**config.mk**
```make
export PLATFORM = ihp-sg13g2
export DESIGN_NAME = tt_dfd_skid_buffer_clr
export DESIGN_NICKNAME = d
export VERILOG_FILES = /design/src/rtl/tt_dfd_skid_buffer_clr.sv
export SDC_FILE = /design/constraint.sdc
export NUM_CORES = 1
export LEC_CHECK = 0
export BUFFER_PORTS_ARGS = -buffer_cell sg13g2_buf_2
export CORE_UTILIZATION = 30
export DETAILED_ROUTE_END_ITERATION = 12
export PLACE_DENSITY_LB_ADDON = 0.3
export SETUP_SLACK_MARGIN = 0.2
export SYNTH_ARGS = -nofsm -noshare
export SYNTH_HDL_FRONTEND = slang
export SYNTH_SLANG_ARGS = --single-unit
```
**constraint.sdc**
```tcl
create_clock -name clk -period 2.42 [get_ports clk]
set_input_delay 0.484 -clock clk [delete_from_list [all_inputs] [get_ports clk]]
set_output_delay 0.484 -clock clk [all_outputs]
set_load 0.005 [all_outputs]
```
**src/rtl/tt_dfd_skid_buffer_clr.sv**
```systemverilog
// Two-entry registered valid/ready skid buffer with synchronous flush (clr).
// Optional stall counter enabled by defining TT_DFD_SKID_BUF_STALL_CNT_EN.
module tt_dfd_skid_buffer_clr #(
    parameter int unsigned           WIDTH       = 8,
    parameter logic [WIDTH-1:0]      RESET_VALUE = '0
) (
    input  logic             clk,
    input  logic             rst_n,
    input  logic             clr,
    input  logic             in_vld,
    output logic             in_rdy,
    input  logic [WIDTH-1:0] in_data,
    output logic             out_vld,
    input  logic             out_rdy,
    output logic [WIDTH-1:0] out_data
`ifdef TT_DFD_SKID_BUF_STALL_CNT_EN
    ,
    output logic [15:0]      stall_cnt
`endif
);

    // Encoding is {main_vld, skid_vld}; 2'b01 is unreachable.
    typedef enum logic [1:0] {
        EMPTY = 2'b00,
        ONE   = 2'b10,
        FULL  = 2'b11
    } state_t;

    state_t           state;
    state_t           state_nxt;
    logic [WIDTH-1:0] main_data;
    logic [WIDTH-1:0] skid_data;
    logic             push;
    logic             pop;
    logic             main_ld;
    logic             main_from_skid;
    logic             skid_ld;

    assign in_rdy   = ~state[0];
    assign out_vld  = state[1];
    assign out_data = main_data;

    assign push = in_vld & in_rdy;
    assign pop  = out_vld & out_rdy;

    always_ff @(posedge clk or negedge rst_n) begin
        if (!rst_n) begin
            state <= EMPTY;
        end else if (clr) begin
            state <= EMPTY;
        end else begin
            state <= state_nxt;
        end
    end

    always_comb begin
        state_nxt      = state;
        main_ld        = 1'b0;
        main_from_skid = 1'b0;
        skid_ld        = 1'b0;
        unique case (state)
            EMPTY: begin
                if (push) begin
                    state_nxt = ONE;
                    main_ld   = 1'b1;
                end
            end
            ONE: begin
                if (push && pop) begin
                    main_ld = 1'b1;
                end else if (push) begin
                    state_nxt = FULL;
                    skid_ld   = 1'b1;
                end else if (pop) begin
                    state_nxt = EMPTY;
                end
            end
            FULL: begin
                if (pop) begin
                    state_nxt      = ONE;
                    main_ld        = 1'b1;
                    main_from_skid = 1'b1;
                end
            end
            default: state_nxt = EMPTY;
        endcase
    end

    // Data registers only load on a beat or a flush, so they map onto enable flops.
    always_ff @(posedge clk or negedge rst_n) begin
        if (!rst_n) begin
            main_data <= RESET_VALUE;
        end else if (clr) begin
            main_data <= RESET_VALUE;
        end else if (main_ld) begin
            main_data <= main_from_skid ? skid_data : in_data;
        end
    end

    always_ff @(posedge clk or negedge rst_n) begin
        if (!rst_n) begin
            skid_data <= RESET_VALUE;
        end else if (clr) begin
            skid_data <= RESET_VALUE;
        end else if (skid_ld) begin
            skid_data <= in_data;
        end
    end

`ifdef TT_DFD_SKID_BUF_STALL_CNT_EN
    always_ff @(posedge clk or negedge rst_n) begin
        if (!rst_n) begin
            stall_cnt <= '0;
        end else if (clr) begin
            stall_cnt <= '0;
        end else if (out_vld && !out_rdy && (stall_cnt != '1)) begin
            stall_cnt <= stall_cnt + 16'd1;
        end
    end
`endif

    a_no_skid_without_main: assert property (
        @(posedge clk) disable iff (!rst_n) state != state_t'(2'b01)
    );

endmodule

```
# Word level (Yosys, flattened, before mapping)
# Cells that the tools add are included.
dict set report classes {
  eq_ne 6
  n_mux 19
  n_bitwise 3
  reduce_logical 5
}
# operator count
set op_table {}
lappend op_table {{$mux W8} 5}
lappend op_table {{$mux W2} 6}
lappend op_table {{$ne A3 B3 Y1 const B} 3}
lappend op_table {{$mux W1} 6}
lappend op_table {{$pmux W2 S3} 1}
lappend op_table {{$eq A2 B2 Y1 const B} 2}
lappend op_table {{$ne A4 B4 Y1 const B} 1}
lappend op_table {{$reduce_and A4 Y1} 1}
lappend op_table {{$reduce_bool A2 Y1} 2}
lappend op_table {{$pmux W1 S3} 1}
lappend op_table {{$and A1 B1 Y1} 2}
lappend op_table {{$logic_not A2 Y1} 1}
lappend op_table {{$logic_and A1 B1 Y1} 1}
lappend op_table {{$not A1 Y1} 1}
dict set report totals {
  ff_bits 18
  input_bits 13
  out_inout_bits 10
  wordCells 36
}

# Logic depth before layout (Yosys ltp)
# Gate-level depths: netlist of run 1.
dict set report depth {
  depth_word 7
  mapped_depth 6
  ltp_nobuf 4
}

# Least setup slack after synthesis of run 1
# No wires, ideal clock.
dict set report synth_path {
  kind {input -> register}
  from {input port out_rdy}
  to {register main_data[0] (netlist: out_data[0])}
  setup_ps 138
  arrival_time_ps 952
  required_ps 2282
  path_slack_ps 1330
  cell_stages 5
  path_buffers 2
  path_cell_list {nor2b_2 > or3_1 > buf_8 > buf_16 > a221oi_1}
}
dict set report synth_via {
  elab_chain_cells 6
  elab_cells_between_ends 10
  classes_between {7 x mux; 1 x bitwise; 2 x reduce/logical}
}
# element line
set synth_rtl {}
lappend synth_rtl {{start: declaration} 14} ;# input logic out_rdy,
lappend synth_rtl {{$and A1 B1 Y1 (*)} 44} ;# assign pop = out_vld & out_rdy;
lappend synth_rtl {{$mux W1} 79} ;# if (pop) begin
lappend synth_rtl {{$mux W1} 61} ;# unique case (state)
lappend synth_rtl {{$mux W8} 96} ;# main_data <= main_from_skid ? skid_data : in_data;
lappend synth_rtl {{$mux W8} 95} ;# end else if (main_ld) begin
lappend synth_rtl {{$mux W8} 93} ;# end else if (clr) begin
lappend synth_rtl {{end signal: assignment} 96}
lappend synth_rtl {{end: declaration} 31} ;# logic [WIDTH-1:0] main_data;
# Mark *: on every way between the ends. The rest lies on a longest branch, timed or not. The select of a mux whose other input is x is not followed.
# A chain may end at the register's enable or synchronous reset.

# Worst setup path in the final report of run 1
dict set report layout_path {
  from {input port in_vld}
  to {register main_data[0] (netlist: out_data[0])}
}
dict set report layout_via {
  elab_chain_cells 5
  elab_cells_between_ends 6
  classes_between {3 x mux; 1 x bitwise; 2 x reduce/logical}
}
# element line
set layout_rtl {}
lappend layout_rtl {{start: declaration} 10} ;# input logic in_vld,
lappend layout_rtl {{$and A1 B1 Y1 (*)} 43} ;# assign push = in_vld & in_rdy;
lappend layout_rtl {{$logic_and A1 B1 Y1} 69} ;# if (push && pop) begin
lappend layout_rtl {{$mux W1} 69}
lappend layout_rtl {{$pmux W1 S3 (*)} 61}
lappend layout_rtl {{$reduce_bool A2 Y1 (no source line) (*)} n/a}
# Mark *: on every way between the ends. The rest lies on a longest branch, timed or not.

==> metrics, run 1 <==
max-capacitance violation count=0; DRC=0; fill count=334; post-cts hold buffer count=0; crit path from=in_vld; syn_nets=100; I/O pins=23; CTS Buffer Depth=2; Fin. Hold Viols=0; initial antenna violation count=0; Die W=107 um; top cells by count, synth=dfrbpq_1 (18), inv_1 (17), a21oi_1 (9); Worst Setup Start Kind=input pin; 1st-iter DRT viols=47; post-DP HPWL=approximately 2200 um; count of pins over their slew limit=0; post-synth top area cell=dfrbpq_1; core region area=4870 um^2; CTS Sinks=18; Clock transition at path regs=0.04 ns; share of the synthesized area in the top cell type=56.4%; DRT antenna net count=0; area of the multi-input gates=497 um^2; Die Ht=107 um; Leak Pwr=0.194 uW; WL final=slightly below 3000 um; vias in the first global route=roughly 730; first-pass GRT wire length=4640 um; die area=11500 um^2; # Taps=0; Port Buffers=22; most frequent cell after synthesis=dfrbpq_1; max-fanout violation count=0; clk root buf=buf_4; status=finished, final reports clean; per-cell routed wire length=25.1 um; diode count=0; GR Overflow Total=0; Max IR drop VDD=0.00166 V; Rel. slew slack=85.3%; post_cts resized=0; mapped cell area=roughly 1600 um^2; share of cells above drive strength 1=between 20% and 30%; Tot Pwr=619 uW; Area Overhead vs Synth=14.5%; WP data arrival=1.13 ns; storage element area=882 um^2; PD cells=about 350 nW/um^2; synth warn=1; syn_area_per_cell=18.0 um^2; fmax=around 0.91 GHz; unrepaired setup endpoints after global routing=no; row count=18; worst-margin pin slew=0.370 ns; final RePlAce weighted congestion=0.504; Nets=129; Netlist cell types=21; worst hold path class=flip-flop to flip-flop; Worst-Skew Late Latency=0.18 ns; TritonRoute pass-1 iters=4; Crit Path Class=input pin to flip-flop; TritonCTS Buffers=5; CP Data Required Time=2.46 ns; post-synthesis sequential area ratio=between 50% and 60%; FF-to-FF Start=state[1]; CTS HTree Levels=2; largest net degree at the start of global routing=9; vias=688; post-CTS setup buffers=0; Hold Crit Start=out_data[1]; Tcrit/Tclk final=45.3%; min Tclk post-route=about 1.1 ns; Vias/cell=around 5.9; CTS tree=done; critical path endpoint category=flip-flop; initial core utilization=roughly 32%; Yosys reg bits=18; Setup Skew=between 0.0015 and 0.002 ns; predominant post-synthesis flop cell=dfrbpq_1; Syn Inst Count=87; Setup TNS Final=0 ns; synth top area cells=dfrbpq_1 (56%), a221oi_1 (6.5%), inv_1 (5.9%); GR Util All Layers=3.84%; CP max FO=8; Setup Viol. Count Final=0
[placed cells by master, fill, tap and decap left out, drive strengths merged, types with 2 or more instances in the layout]
master and count:
a21oi 9, a221oi 7, a22oi 8, buf 32
dfrbpq 18, inv 19, nand2 7, nand2b 2
nor2 2, nor2b 4, nor3 3
[worst max-delay path, stage by stage]
cell and delay (ns):
buf_2 0.06, nor2_1 0.08, or3_1 0.13, buf_1 0.17
a21oi_1 0.06, a221oi_1 0.15
[per-layer routing]
metal	vias up	track usage [%]	wire, um
Metal1	371	-	-
Metal2	305	9.63	1520
Metal3	12	6.07	1340
Metal4	0	0.128	55
Metal5	-	0	0
[cell type report]
class	instances	share of cell area (%)
repair buffers	27	13.2
inverters	17	5.17
clock buffers	5	4.05
flip-flops and latches	18	49.2
multi-input cells	47	27.8
clock inverters	2	0.608
[state kept, by name (all words and copies together) (netlist names)]
signal and flops:
out_data 8, skid_data 8, state 2
[metrics by stage]
stage          setup WS, ns  utilization (%)  std cells  hold WS [ns]  area (um^2)
3_5_place_dp           1.15             35.1        109         0.291         1710
3_3_place_gp           1.16             35.1        109         0.290         1710
4_1_cts                1.34             36.8        116         0.305         1790
2_1_floorplan          1.33                -         87         0.281         1560
6_report               1.32             36.8        116         0.302         1790
5_1_grt                1.26             36.8        116         0.325         1790
[worst paths after layout]
kind	endpoint	slack, ns	cells after the start
setup / recovery	out_data[0]	1.32	6
hold / removal	out_data[1]	0.30	2
setup reg to reg	out_data[0]	1.38	5
hold reg to reg	out_data[1]	0.30	2
max in group asynchronous	out_data[2]	1.62	2
min in group asynchronous	out_data[7]	0.49	1
[cell families after synthesis]
logic type             count (synthesis)  synth area share [%]
DFF                                   18                  56.4
buffers and inverters                 22                  11.8
AOI/OAI and AO/OA                     25                  17.8
and+or+nand+nor                       21                  12.8
muxes                                  1                  1.16
[power by group]
group          total (uW)  switching [uW]  internal [uW]
clock network         148            69.1           78.4
logic                46.8            25.1           21.7
registers             425            5.27            420
Note: power is estimated with default switching activity, not from simulation.
==> run 2, diff against run 1 <==
Clock period 2.42 ns to 1 ns, I/O delays scaled along.
==> run 2 against run 1 <==
  * Die area stayed put
  * Count of clock-buffer cells in the layout is the same
  * Worst hold slack worse by 0.13 ns
  * Highest routed layer unchanged
  * Utilization grew 4.8 points
  * Cell count grew 11%
  * Wire length is 8.0% higher
  * Register-to-register slack worse by 1.3 ns
  * Flip-flop and latch count did not move
  * Largest cell class unchanged
  * First-iteration DRC count down 34%
  * Combinational power grew to 3.3 times the previous value
==> metrics, run 2 (synthesis results as in run 1) <==
first-pass GRT wire length=5100 um; TritonCTS Buffers=5; cell count after placement=about 110; Combinational Power Share=roughly a tenth; core region area=~4900 um^2; worst hold path class=input pin to flip-flop; Reg power frac=66.7%; Die Ht=approximately 110 um; FF-to-FF Start=state[1]; Metal3 wire len=1440 um; Max IR drop VDD=0.00613 V; pre-CTS setup slack=-0.0288 ns; CTS tree=done; net switching power=256 uW; Crit path largest cell delay=0.24 ns; GR Overflow Total=0; worst-margin pin slew=0.195 ns; Nets=142; WP data arrival=0.96 ns; CTS HTree Levels=2; Setup Skew=0.00187 ns; initial core utilization=32.1%; Hold Crit Start=clr; Setup Viol. Count Final=0; status=finished, final reports clean; count of pins over their slew limit=0; crit path from=state[1]; max-capacitance violation count=0; DRC=0; P_int=roughly 1300 uW; fmax=1.10 GHz; Fin. Hold Viols=0; most common cell after layout, fill and taps aside=buf_2; Worst Setup Start Kind=flip-flop; TritonRoute pass-1 iters=4; vias=763; Setup WS post-layout=0.0891 ns; row count=18; Die W=around 110 um; Tcrit/Tclk final=91.1%; PD cells=763 nW/um^2; CP Cell Sequence=nor2b_2, or3_2, buf_8, a221oi_1; WL final=3140 um; final RePlAce weighted congestion=approximately 0.49; wl on Metal2=1640 um; initial antenna violation count=0; Metal4 wire len=67 um; worst-path cell with the longest stage delay=or3_2; Net Sw Frac=16.6%; Crit Path Class=flip-flop to flip-flop; vias in the first global route=848; largest net degree at the start of global routing=9; Port Buffers=22; commonest non-fill, non-tap cells in the layout=buf_2 (25), inv_1 (19), dfrbpq_1 (16); Vias/cell=5.91; fill count=318; per-cell routed wire length=24.4 um; 1st-iter DRT viols=31; Hold WS=~0.17 ns; Clock transition at path regs=0.04 ns; max-fanout violation count=0; die area=11500 um^2; DRT antenna net count=0; Rel. slew slack=92.2%; post-DP HPWL=2220 um; CTS Sinks=18; min Tclk post-route=around 0.9 ns; clock share of power=23.3%; unrepaired setup endpoints after global routing=yes; Area Overhead vs Synth=29.4%; diode count=0; CP Data Required Time=1.05 ns; I/O pins=23; Final Util=41.6%; CP max FO=8; clk root buf=buf_4; critical path endpoint category=flip-flop; Worst-Skew Late Latency=0.18 ns; fin cells=129; # Taps=0; GR Util All Layers=4.21%; CTS Buffer Depth=2; Leak Pwr=approximately 0.19 uW; share of cells above drive strength 1=around 38%
-- run 2: changes by cell type in the layout (fill, tap and decap cells not counted), sizes merged --
| cell | change |
|---|---|
| buf | +13 |
-- run 2: cell type report --
cell class	instances	area (um^2)	share of cell area (%)
Timing Repair Buffer	40	425	21.0
Sequential cell	18	885	43.8
Multi-Input combinational cell	47	537	26.5
Clock buffer	5	72.6	3.59
Clock inverter	2	10.9	0.538
Inverter	17	92.5	4.57
-- run 2: repair_timing --
| action | 4_1_cts | 5_1_grt |
|---|---|---|
| hold buffers | 0 | 0 |
| pin swaps | 7 | 11 |
| setup buffers | 7 | 2 |
| setup endpoints to repair | 8 | 18 |
| gates resized for setup | 8 | 6 |
-- run 2: path summary, 6_finish.rpt --
kind                       slack (ns)      endpoint  depth (start not counted)
max                              0.09   out_data[1]                          4
min                              0.17      state[1]                          2
max reg2reg                      0.09   out_data[1]                          4
min reg2reg                      0.31   out_data[1]                          2
max in group asynchronous        0.59   out_data[4]                          2
min in group asynchronous        0.20  skid_data[7]                          1
-- run 2: worst max-delay path, delay by kind of cell, from the launching register on --
kind / cells / cell delay [ns]
AO/OA/AOI/OAI: 1 / 0.13
buffers and inverters: 1 / 0.11
flip-flops: 1 / 0.20
AND/OR/NAND/NOR: 2 / 0.33
-- run 2: metrics by stage --
stage,instance area [um^2],power [uW],setup TNS (ns)
after floorplan,1570,1110,0
after global placement,1770,1160,0
after detailed placement,1770,1170,-0.0288
after CTS,1970,1540,0
after global routing,2020,1600,0
final,2020,1540,0
-- run 2: routing by layer --
layer | global-route usage, % | part of all wire, %
Metal5 | 0 | 0
Metal4 | 0 | 2.1
Metal3 | 6.81 | 46
Metal2 | 10.4 | 52
-- run 2: power groups by stage --
stage / combinational, uW / sequential, uW / clock (uW)
after global placement: 124 / 1040 / 0
after detailed placement: 125 / 1040 / 0
after global routing: 170 / 1030 / 403
final: 155 / 1030 / 360
after floorplan: 67.3 / 1040 / 0
after CTS: 146 / 1030 / 367
==> run 3, diff against run 2 <==
Settings changed: PLACE_DENSITY_LB_ADDON 0.3 to default.
==> run 3 against run 2 <==
  * Global-route usage shrank 0.28 points
  * Power shrank 1.3%
  * Count of clock-buffer cells in the layout grew 1
  * Register-to-register slack gained 0.02 ns
  * Sequential share of layout area grew 1.3 points
  * Largest cell class unchanged
  * Highest routed layer unchanged
==> metrics, run 3 (synthesis results as in run 1) <==
design area=1970 um^2; Rel. slew slack=90.6%; Setup Skew=0.00375 ns; post-DP HPWL=2320 um; largest net degree at the start of global routing=9; CTS HTree Levels=2; critical path endpoint category=flip-flop; PD cells=approximately 770 nW/um^2; Hold WS=0.199 ns; fill count=330; clock share of power=a little under a quarter; I/O pins=23; final RePlAce weighted congestion=0.529; unrepaired setup endpoints after global routing=yes; Net Sw Frac=between 10% and 20%; WP data arrival=0.94 ns; diode count=0; Setup TNS Final=0 ns; # Taps=0; Worst R2R Path Depth=4; Vias/cell=5.73; WL final=~3000 um; Die Ht=between 100 and 150 um; DP Area=1750 um^2; P_int=around 1300 uW; initial core utilization=between 30 and 40%; worst-margin pin slew=approximately 0.24 ns; Setup Viol. Count Final=0; GR Overflow Total=0; Reg power frac=67.6%; FF-to-FF Start=state[0]; wl on Metal2=~1800 um; Worst Setup Start Kind=flip-flop; Metal3 wire len=1190 um; 1st-iter DRT viols=24; Worst-Skew Late Latency=0.18 ns; CTS Sinks=18; worst-path cell with the longest stage delay=dfrbpq_2; max-fanout violation count=0; Area Overhead vs Synth=25.8%; post-cts hold buffer count=0; net switching power=240 uW; GR Util All Layers=3.93%; Crit Path Class=flip-flop to flip-flop; vias=734; count of pins over their slew limit=0; status=finished, final reports clean; CP Cell Sequence=nor2b_2, or3_1, buf_2, a221oi_1; Combinational Power Share=8.7%; per-cell routed wire length=23.5 um; Leak Pwr=0.186 uW; Metal4 wire len=52 um; flop-to-flop setup slack=0.11 ns; Max IR drop VDD=0.00539 V; most common cell after layout, fill and taps aside=buf_2; Crit path largest cell delay=0.21 ns; first-pass GRT wire length=between 4000 and 5000 um; Clock transition at path regs=approximately 0.040 ns; TritonRoute pass-1 iters=4; fmax=1.12 GHz; clk root buf=buf_4; core region area=a little under 5000 um^2; GRT Max-Usage Layer=Metal2; vias in the first global route=788; Die W=107 um; Port Buffers=22; CP max FO=6; initial antenna violation count=0; Fin. Hold Viols=0; CTS Buffer Depth=2; share of cells above drive strength 1=37.5%; DRT antenna net count=0; CTS tree=done; Nets=140; crit path from=state[0]; TritonCTS Buffers=5; die area=11500 um^2; max-capacitance violation count=0; Tcrit/Tclk final=between 80% and 90%; worst hold path class=input pin to async pin; DRC=0; grt Metal4 use=0%; row count=18; Metal2 usage=between 10% and 20%; commonest non-fill, non-tap cells in the layout=buf_2 (27), inv_1 (18), dfrbpq_1 (16); min Tclk post-route=0.891 ns; CP Data Required Time=1.04 ns; grt Metal3 use=under 10%
==> run 3: metal layers <==
layer / part of all wire, % / up-vias
Metal5: 0 / -
Metal4: 1.7 / 0
Metal3: 40 / 12
Metal2: 59 / 329
Metal1: - / 393
==> run 3: final cells by class <==
| type | instances | area [um^2] | area share (%) |
|---|---|---|---|
| Clock buffer | 6 | 79.8 | 4.06 |
| Sequential cell | 18 | 885 | 45.0 |
| Clock inverter | 2 | 10.9 | 0.554 |
| Timing Repair Buffer | 38 | 365 | 18.5 |
| Inverter | 17 | 94.3 | 4.80 |
| Multi-Input combinational cell | 47 | 532 | 27.0 |
==> run 3: path summary, 6_finish.rpt <==
| check | end |
|---|---|
| max | out_data[6] |
| min | out_data[4] |
| max reg2reg | out_data[6] |
| min reg2reg | out_data[1] |
| max in group asynchronous | skid_data[3] |
| min in group clk | state[1] |
==> run 3: through the flow <==
stage / cells / setup WS, ns / utilization (%) / total power (uW)
after global routing: 128 / 0.0371 / 40.4 / 1590
after global placement: 112 / 0.0642 / 36.1 / 1160
after detailed placement: 112 / 0.0329 / 36.1 / 1160
after CTS: 125 / 0.106 / 39.4 / 1530
final: 128 / 0.109 / 40.4 / 1520
after floorplan: 87 / 0.155 / - / 1110
==> run 3: worst max-delay path, delay by kind of cell, from the launching register on <==
kind                   cells  cell delay [ns]
DFF                        1             0.21
and+or+nand+nor            2             0.30
buffers and inverters      1             0.12
AOI/OAI and AO/OA          1             0.13
==> run 3: power by group through the flow <==
stage / clock network (uW) / logic [uW] / registers, uW
floorplan: 0 / 67.3 / 1040
global placement: 0 / 117 / 1040
detailed placement: 0 / 120 / 1040
CTS: 373 / 130 / 1030
global route: 405 / 148 / 1030
finish: 361 / 133 / 1030
==> run 3: timing repair <==
item / 4_1_cts / 5_1_grt
gates cloned: 0 / 0
setup buffers: 5 / 3
setup endpoints to repair: 16 / 18
gates resized for setup: 6 / 7
pin swaps: 8 / 10
